File: config.mk
export PLATFORM = ihp-sg13g2
export DESIGN_NAME = counter_period_decoder_flat
export DESIGN_NICKNAME = d
export VERILOG_FILES = /design/src/rtl/counter_pkg.sv /design/src/rtl/counter_period_decoder_if.sv /design/src/rtl/interval_counter.sv /design/src/rtl/counter_period_decoder.sv /design/src/flat_wrapper.sv
export SDC_FILE = /design/constraint.sdc
export NUM_CORES = 1
export LEC_CHECK = 0
export BUFFER_PORTS_ARGS = -buffer_cell sg13g2_buf_4
export CAP_MARGIN = 15
export CORE_AREA = 17 17 80 83
export CTS_BUF_LIST = sg13g2_buf_2 sg13g2_buf_4 sg13g2_buf_8
export CTS_CLUSTER_DIAMETER = 80
export DETAILED_ROUTE_END_ITERATION = 6
export DIE_AREA = 0 0 97 100
export PLACE_DENSITY_LB_ADDON = 0.1
export SKIP_LAST_GASP = 1
export SLEW_MARGIN = 10
export SYNTH_ARGS = -nofsm -noshare
export SYNTH_HDL_FRONTEND = slang
export SYNTH_SLANG_ARGS = --single-unit
File: constraint.sdc
create_clock -name clk -period 2.1 [get_ports clk]
set_input_delay 0.42 -clock clk [delete_from_list [all_inputs] [get_ports clk]]
set_output_delay 0.42 -clock clk [all_outputs]
set_load 0.01 [all_outputs]
File: src/rtl/counter_pkg.sv
// rtl/counter_pkg.sv - shared widths, lock depth and FSM encoding for the counter and its period decoder
package counter_pkg;
  localparam int SIZE_DEFAULT   = 4;
  localparam int LOCK_N_DEFAULT = 2;

  localparam logic [1:0] SEARCH = 2'd0;
  localparam logic [1:0] TRACK  = 2'd1;
  localparam logic [1:0] LOCKED = 2'd2;
endpackage

File: src/rtl/counter_period_decoder_if.sv
// rtl/counter_period_decoder_if.sv - counter-side inputs and decoder status outputs
interface counter_period_decoder_if
  import counter_pkg::*;
#(
  parameter int SIZE = SIZE_DEFAULT
);
  logic            E;
  logic            tc;
  logic [SIZE-1:0] period;
  logic            period_valid;
  logic            locked;
  logic            err;

  modport master (output E, tc, input period, period_valid, locked, err);
  modport slave  (input E, tc, output period, period_valid, locked, err);
endinterface

File: src/rtl/interval_counter.sv
// rtl/interval_counter.sv - enabled-cycle interval counter with synchronous clear and saturation flag
module interval_counter
  import counter_pkg::*;
#(
  parameter int SIZE = SIZE_DEFAULT
) (
  input  logic            clk,
  input  logic            rst_n,
  input  logic            clr,
  input  logic            inc,
  output logic [SIZE-1:0] cnt,
  output logic            at_max
);
  always_ff @(posedge clk or negedge rst_n) begin
    if (!rst_n) begin
      cnt <= '0;
    end else if (clr) begin
      cnt <= '0;
    end else if (inc) begin
      cnt <= cnt + SIZE'(1);
    end
  end

  assign at_max = &cnt;
endmodule

File: src/rtl/counter_period_decoder.sv
// rtl/counter_period_decoder.sv - recovers the counter's terminal value from tc spacing and tracks lock
module counter_period_decoder
  import counter_pkg::*;
#(
  parameter int SIZE   = SIZE_DEFAULT,
  parameter int LOCK_N = LOCK_N_DEFAULT
) (
  input logic                     clk,
  input logic                     R_n,
  counter_period_decoder_if.slave bus
);
  logic [1:0]      state;
  logic [SIZE-1:0] cnt;
  logic            at_max;
  logic [SIZE-1:0] ref_val;
  logic            ref_valid;
  logic [3:0]      match;
  logic [3:0]      match_next;
  logic [4:0]      run_len;
  logic            lock_hit;
  logic [SIZE-1:0] period_q;
  logic            period_valid_q;
  logic            locked_q;
  logic            err_q;
  logic            ev;
  logic            idle_step;
  logic            active;
  logic            overflow;

  assign ev        = bus.E & bus.tc;
  assign idle_step = bus.E & ~bus.tc;
  assign active    = (state == TRACK) || (state == LOCKED);
  assign overflow  = idle_step & active & at_max;

  interval_counter #(.SIZE(SIZE)) u_cnt (
    .clk    (clk),
    .rst_n  (R_n),
    .clr    ((state == SEARCH) | ev | overflow),
    .inc    (idle_step & active & ~at_max),
    .cnt    (cnt),
    .at_max (at_max)
  );

  // run_len is the number of consecutive agreeing intervals including this one
  always_comb begin
    match_next = 4'd0;
    if (ref_valid && (cnt == ref_val)) begin
      match_next = (match >= 4'(LOCK_N)) ? match : match + 4'd1;
    end
    run_len  = {1'b0, match_next} + 5'd1;
    lock_hit = (run_len >= 5'(LOCK_N));
  end

  always_ff @(posedge clk or negedge R_n) begin
    if (!R_n) begin
      state          <= SEARCH;
      ref_val        <= '0;
      ref_valid      <= 1'b0;
      match          <= 4'd0;
      period_q       <= '0;
      period_valid_q <= 1'b0;
      locked_q       <= 1'b0;
      err_q          <= 1'b0;
    end else begin
      period_valid_q <= 1'b0;
      err_q          <= 1'b0;
      if (overflow) begin
        err_q     <= 1'b1;
        locked_q  <= 1'b0;
        ref_valid <= 1'b0;
        match     <= 4'd0;
        state     <= SEARCH;
      end else if (ev) begin
        case (state)
          SEARCH: state <= TRACK;
          TRACK: begin
            period_q       <= cnt;
            period_valid_q <= 1'b1;
            match          <= match_next;
            ref_val        <= cnt;
            ref_valid      <= 1'b1;
            if (lock_hit) begin
              state    <= LOCKED;
              locked_q <= 1'b1;
            end
          end
          LOCKED: begin
            period_valid_q <= 1'b1;
            if (cnt != period_q) begin
              err_q    <= 1'b1;
              locked_q <= 1'b0;
              period_q <= cnt;
              ref_val  <= cnt;
              match    <= 4'd0;
              state    <= TRACK;
            end
          end
          default: state <= SEARCH;
        endcase
      end
    end
  end

  assign bus.period       = period_q;
  assign bus.period_valid = period_valid_q;
  assign bus.locked       = locked_q;
  assign bus.err          = err_q;
endmodule

File: src/flat_wrapper.sv
// flat-port wrapper written by rule: the top's interface ports become plain ports
module counter_period_decoder_flat import counter_pkg::*;
#(
  parameter int SIZE   = SIZE_DEFAULT,
  parameter int LOCK_N = LOCK_N_DEFAULT
)
  (clk, R_n, bus_E, bus_tc, bus_period, bus_period_valid, bus_locked, bus_err);
  counter_period_decoder_if #(.SIZE(SIZE)) bus_i ();
  input logic clk;
  input logic R_n;
  input wire logic [$bits(bus_i.E)-1:0] bus_E;
  input wire logic [$bits(bus_i.tc)-1:0] bus_tc;
  output wire logic [$bits(bus_i.period)-1:0] bus_period;
  output wire logic [$bits(bus_i.period_valid)-1:0] bus_period_valid;
  output wire logic [$bits(bus_i.locked)-1:0] bus_locked;
  output wire logic [$bits(bus_i.err)-1:0] bus_err;
  assign bus_i.E = bus_E;
  assign bus_i.tc = bus_tc;
  assign bus_period = bus_i.period;
  assign bus_period_valid = bus_i.period_valid;
  assign bus_locked = bus_i.locked;
  assign bus_err = bus_i.err;
  counter_period_decoder #(.SIZE(SIZE), .LOCK_N(LOCK_N)) u_core (.clk(clk), .R_n(R_n), .bus(bus_i));
endmodule
Word level (Yosys, flattened, before mapping):

Index checks and enable logic that the tools add are counted.

* register bits: 18

* add/sub/neg operators: 3
* $lt $le $gt $ge: 2
* equality and inequality tests: 7
* muxes and demuxes: 30
* bitwise logic cells: 10
* reductions and logical operators: 15

Operators with widths (number)
* $mux 4: 8
* $pmux 4 s2: 2
* $mux 1: 14
* $reduce_and 4->1: 3
* $add 4x1->4 const B: 2
* $mux 2: 4
* $reduce_bool 2->1: 4
* $pmux 2 s3: 1
* $reduce_and 3->1: 2
* $add 4x1->5 const B: 1
* $and 1x1->1: 5
* $ge 5x2->1 const B: 1
* $eq 4x4->1: 1
* $ge 4x2->1 const B: 1
* $ne 4x4->1: 1
* $ne 3x1->1 const B: 1
* $ne 3x2->1 const B: 1
* $not 1->1: 3
* $reduce_bool 3->1: 1
* $eq 2x1->1 const B: 1
* $eq 2x2->1 const B: 1
* $logic_not 2->1: 1
* $ne 2x2->1 const B: 1
* $or 1x1->1: 2
* 5 further kinds: 5

Logic depth before layout (Yosys ltp):

* depth after elaboration: 9
* depth in mapped cells: 5
* mapped depth without buffers: 4

Hierarchy:

Synthesis repeated with hierarchy kept, for this count alone.

* cell total of the unflattened synthesis: 72
* area, all modules: 1328.1 sq um

Modules (own cells, without submodules)
* counter_period_decoder: instances 1, cells each 56, area each 1003.4 sq um, sequential area each 489.9 sq um
* interval_counter: instances 1, cells each 16, area each 324.8 sq um, sequential area each 196.0 sq um

Least setup slack after synthesis:

No wires, ideal clock.

* path kind: input to register
* start: input port bus_tc
* end: register u_core.err_q, in the netlist u_core.bus.err
* setup time: 117 ps
* arrival time: 904 ps
* data required time: 1983 ps
* path slack: 1079 ps
* stages: 4
* path buffers: 0
* cells stage by stage: nand3b_1 > nor4_2 > and2_2 > a21o_1

* cells in the longest elaborated chain, start to end: 5
* elaborated cells on any way between the ends: 7

RTL lines
* from (decl): line flat_wrapper.sv:12 `input wire logic [$bits(bus_i.tc)-1:0] bus_tc;`
* $not 1->1: line counter_period_decoder.sv:31 `assign idle_step = bus.E & ~bus.tc;`
* $and 1x1->1: line counter_period_decoder.sv:31
* $and 1x1->1 (2 in series): line counter_period_decoder.sv:33 `assign overflow = idle_step & active & at_max;`
* $mux 1 *: line counter_period_decoder.sv:67 `if (overflow) begin`
* to (signal assigned): line counter_period_decoder.sv:63 `err_q <= 1'b0;`
* to (signal assigned): line counter_period_decoder.sv:66 `err_q <= 1'b0;`
* to (signal assigned): line counter_period_decoder.sv:68 `err_q <= 1'b1;`
* to (decl): line counter_period_decoder.sv:24 `logic err_q;`

Mark *: on every way between the ends. The rest lies on a longest branch, timed or not.
A chain may end at the register's enable or synchronous reset.

Worst setup path in the final report:

* start: register u_core.state[0]
* end: register u_core.u_cnt.cnt[1]

* cells in the longest elaborated chain, start to end: 6
* elaborated cells on any way between the ends: 11

RTL lines
* from (decl): line counter_period_decoder.sv:12 `logic [1:0] state;`
* from (signal assigned): line counter_period_decoder.sv:56 `state <= SEARCH;`
* from (signal assigned): line counter_period_decoder.sv:72 `state <= SEARCH;`
* from (signal assigned): line counter_period_decoder.sv:75 `SEARCH: state <= TRACK;`
* $eq 2x1->1 or $eq 2x2->1 (tied branches): line counter_period_decoder.sv:32 `assign active = (state == TRACK) || (state == LOCKED);`
* $logic_or 1x1->1: line counter_period_decoder.sv:32
* $and 1x1->1: line counter_period_decoder.sv:33, counter_period_decoder.sv:39
* $and 1x1->1: line counter_period_decoder.sv:33
* $or 1x1->1: line counter_period_decoder.sv:38 `.clr ((state == SEARCH) | ev | overflow),`
* $mux 4 or $reduce_bool 2->1 (tied branches)
* to (signal assigned): line interval_counter.sv:20 `cnt <= cnt + SIZE'(1);`
* to (decl): line interval_counter.sv:11 `output logic [SIZE-1:0] cnt,`

Parallel ways exist; a longest one is shown, timed or not.

==> metrics <==
Worst slew margin 89.06%; # diodes 0; syn avg cell area 14.97 um2; Gate Count Post-Synth 108; die height 100 um; Syn Nets 112; worst min path class reg2reg; status completed; Final Hold Fails 0; total congestion overflow 0; Largest stage delay, worst path 0.22 ns; Metal4 Routed Length 105 um; Pre-antenna DRT Iters 4; Die Area 9700 um2; FMAX 765.1 MHz; largest net degree at the start of global routing 9; synthesized area 1617 um2; core area 3774 um2; first-pass GRT wire length 4924 um; CP Capture Type flip-flop; sequential area share after synthesis 42.43%; Final nets 129; Layout area overhead 9.428%; crit path max fanout 7; Root Driver buf_2; final setup violation count 0; max-fanout violation count 0; Yosys warnings 1; All-Layer GR Usage 4.669%; max cap viols 0; VDD IR max 4003 uV; worst reg2reg setup slack 0.79 ns; worst skew pair latency 0.18 ns; Port Buffers 10; Fin Setup TNS 0 ns; Worst-path clk slew 0.09 ns; routed length on Metal3 1355 um; Pwr Total 1.003 mW; Die Width 97 um; worst path required time 2.15 ns; Total Wirelength 2851 um; postcts setup bufs 0; WP data arrival 1.36 ns; commonest non-fill, non-tap cell in the layout dfrbpq_1; GP Congestion 0.4704; WL per Instance 23.18 um; Synth cell types 24; RSZ-0062 raised after global routing no; Top FF cell, synth dfrbpq_1; H-tree depth 1; vias per inst 6.585; PwrDens 566.7 nW/um2; minimum clock period 1.307 ns; Slowest-stage cell, CP dfrbpq_1; cell mode on critical path buf_1; number of antenna violations at the first check in global routing 0; CTS resizes 0; R2R cell count 8; Antenna Nets Post-Route 0; Tightest Pin Transition 0.2743 ns; Startpoint Class flip-flop; Fill cells 231; CTS Buf Count 3; WP buf/inv 4; most frequent cells in the layout dfrbpq_1, nand4_1, buf_4, buf_1, nor2_1; CTS sink count 14; cells along the critical path buf_1 > buf_1 > buf_1 > buf_1 > nand2_1 > nand2_1 > o21ai_1 > a221oi_1; Tapcells 0; Metal2 Wirelength 1390 um; max-slew violations 0; I/O pins 11; post-DP HPWL 2235 um; num rows 16; CTS Hold Buffers Added 0; Initial Util 42.84%; via count 810; Synth Register Bits 14; leakage 132.0 nW; TritonCTS clock tree done; clock buffer depth 2; CP top delay family buffers and inverters; Residual DRC 0; Fin Clk Skew 0.005681 ns; WP depth 8; Tcrit/Tclk final 62.24%; Hold Crit Depth 2; initial drt markers 81; number of global-route vias before repair 855; WS Path Type reg2reg; ratio of cells with drive above 1 in the final layout 12.20%
report_power, final:
part	internal, mW	total [mW]	switching (mW)
registers	0.469	0.528	0.0589
clock network	0.0290	0.0853	0.0562
logic	0.173	0.389	0.216
worst paths after layout:
check,end,startpoint
max in group asynchronous,u_core.ref_val[3]$_DFFE_PN0P_,R_n
worst max-delay path,u_core.u_cnt.cnt[1]$_DFFE_PN0P_,u_core.state[0]$_DFFE_PN0P_
worst min-delay path,u_core.bus.locked$_DFFE_PN0P_,u_core.bus.locked$_DFFE_PN0P_
worst max register to register,u_core.u_cnt.cnt[1]$_DFFE_PN0P_,u_core.state[0]$_DFFE_PN0P_
worst min register to register,u_core.bus.locked$_DFFE_PN0P_,u_core.bus.locked$_DFFE_PN0P_
min in group asynchronous,u_core.u_cnt.cnt[0]$_DFFE_PN0P_,R_n
logic make-up after synthesis:
logic type	after synthesis	synth area share [%]
AND/OR/NAND/NOR	54	31.54
AO/OA/AOI/OAI	19	12.00
buffers and inverters	14	7.745
XOR/XNOR	7	6.286
flip-flops	14	42.43
through the flow:
stage	util (%)	cell area (um2)	worst slack, ns	hold WS, ns	instances
after floorplan	-	1617	1.079	0.2707	108
after global placement	46.15	1742	0.8829	0.2917	120
after detailed placement	46.15	1742	0.8352	0.2864	120
after CTS	46.88	1769	0.7991	0.3153	123
after global routing	46.88	1769	0.6436	0.3496	123
final	46.88	1769	0.7930	0.3150	123
flip-flops by register name, indices dropped and copies added (netlist names):
register,count
u_core.bus.period_valid,1
u_core.bus.locked,1
u_core.ref_val,4
u_core.ref_valid,1
u_core.bus.err,1
u_core.state,2
u_core.u_cnt.cnt,4
synth_stat cells (2+ instances only):
library cell | count | area, um2
a21oi_1 | 4 | 36.29
a221oi_1 | 2 | 29.03
a22oi_1 | 4 | 43.39
and2_1 | 5 | 45.36
buf_1 | 5 | 36.29
buf_8 | 2 | 47.17
dfrbpq_1 | 14 | 685.8
inv_1 | 6 | 32.66
nand2_1 | 6 | 43.55
nand3_1 | 5 | 45.36
nand4_1 | 10 | 108.9
nor2_1 | 9 | 65.32
nor2b_1 | 6 | 54.43
nor3_1 | 7 | 63.50
o21ai_1 | 8 | 72.58
xnor2_1 | 7 | 101.6
worst register-to-register path, stage delays in order (launching register included):
cell	delay, ns
dfrbpq_1	0.22
buf_1	0.14
buf_1	0.17
buf_1	0.14
buf_1	0.14
nand2_1	0.12
nand2_1	0.07
o21ai_1	0.07
a221oi_1	0.12
routing by layer:
layer	share of wire, %	vias up	GRT usage, %
Metal5	0	-	0
Metal4	3.7	0	0
Metal3	48	20	7.558
Metal2	49	369	11.72
Metal1	-	421	-
area by class of cell:
cell class / count / area, um2 / area share [%]
timing repair buffer: 20 / 217.7 / 12.31
multi-input combinational: 80 / 805.6 / 45.54
inverter: 6 / 32.66 / 1.846
sequential: 14 / 685.8 / 38.77
clock buffer: 3 / 27.22 / 1.538
Note: power is estimated with default switching activity, not from simulation.
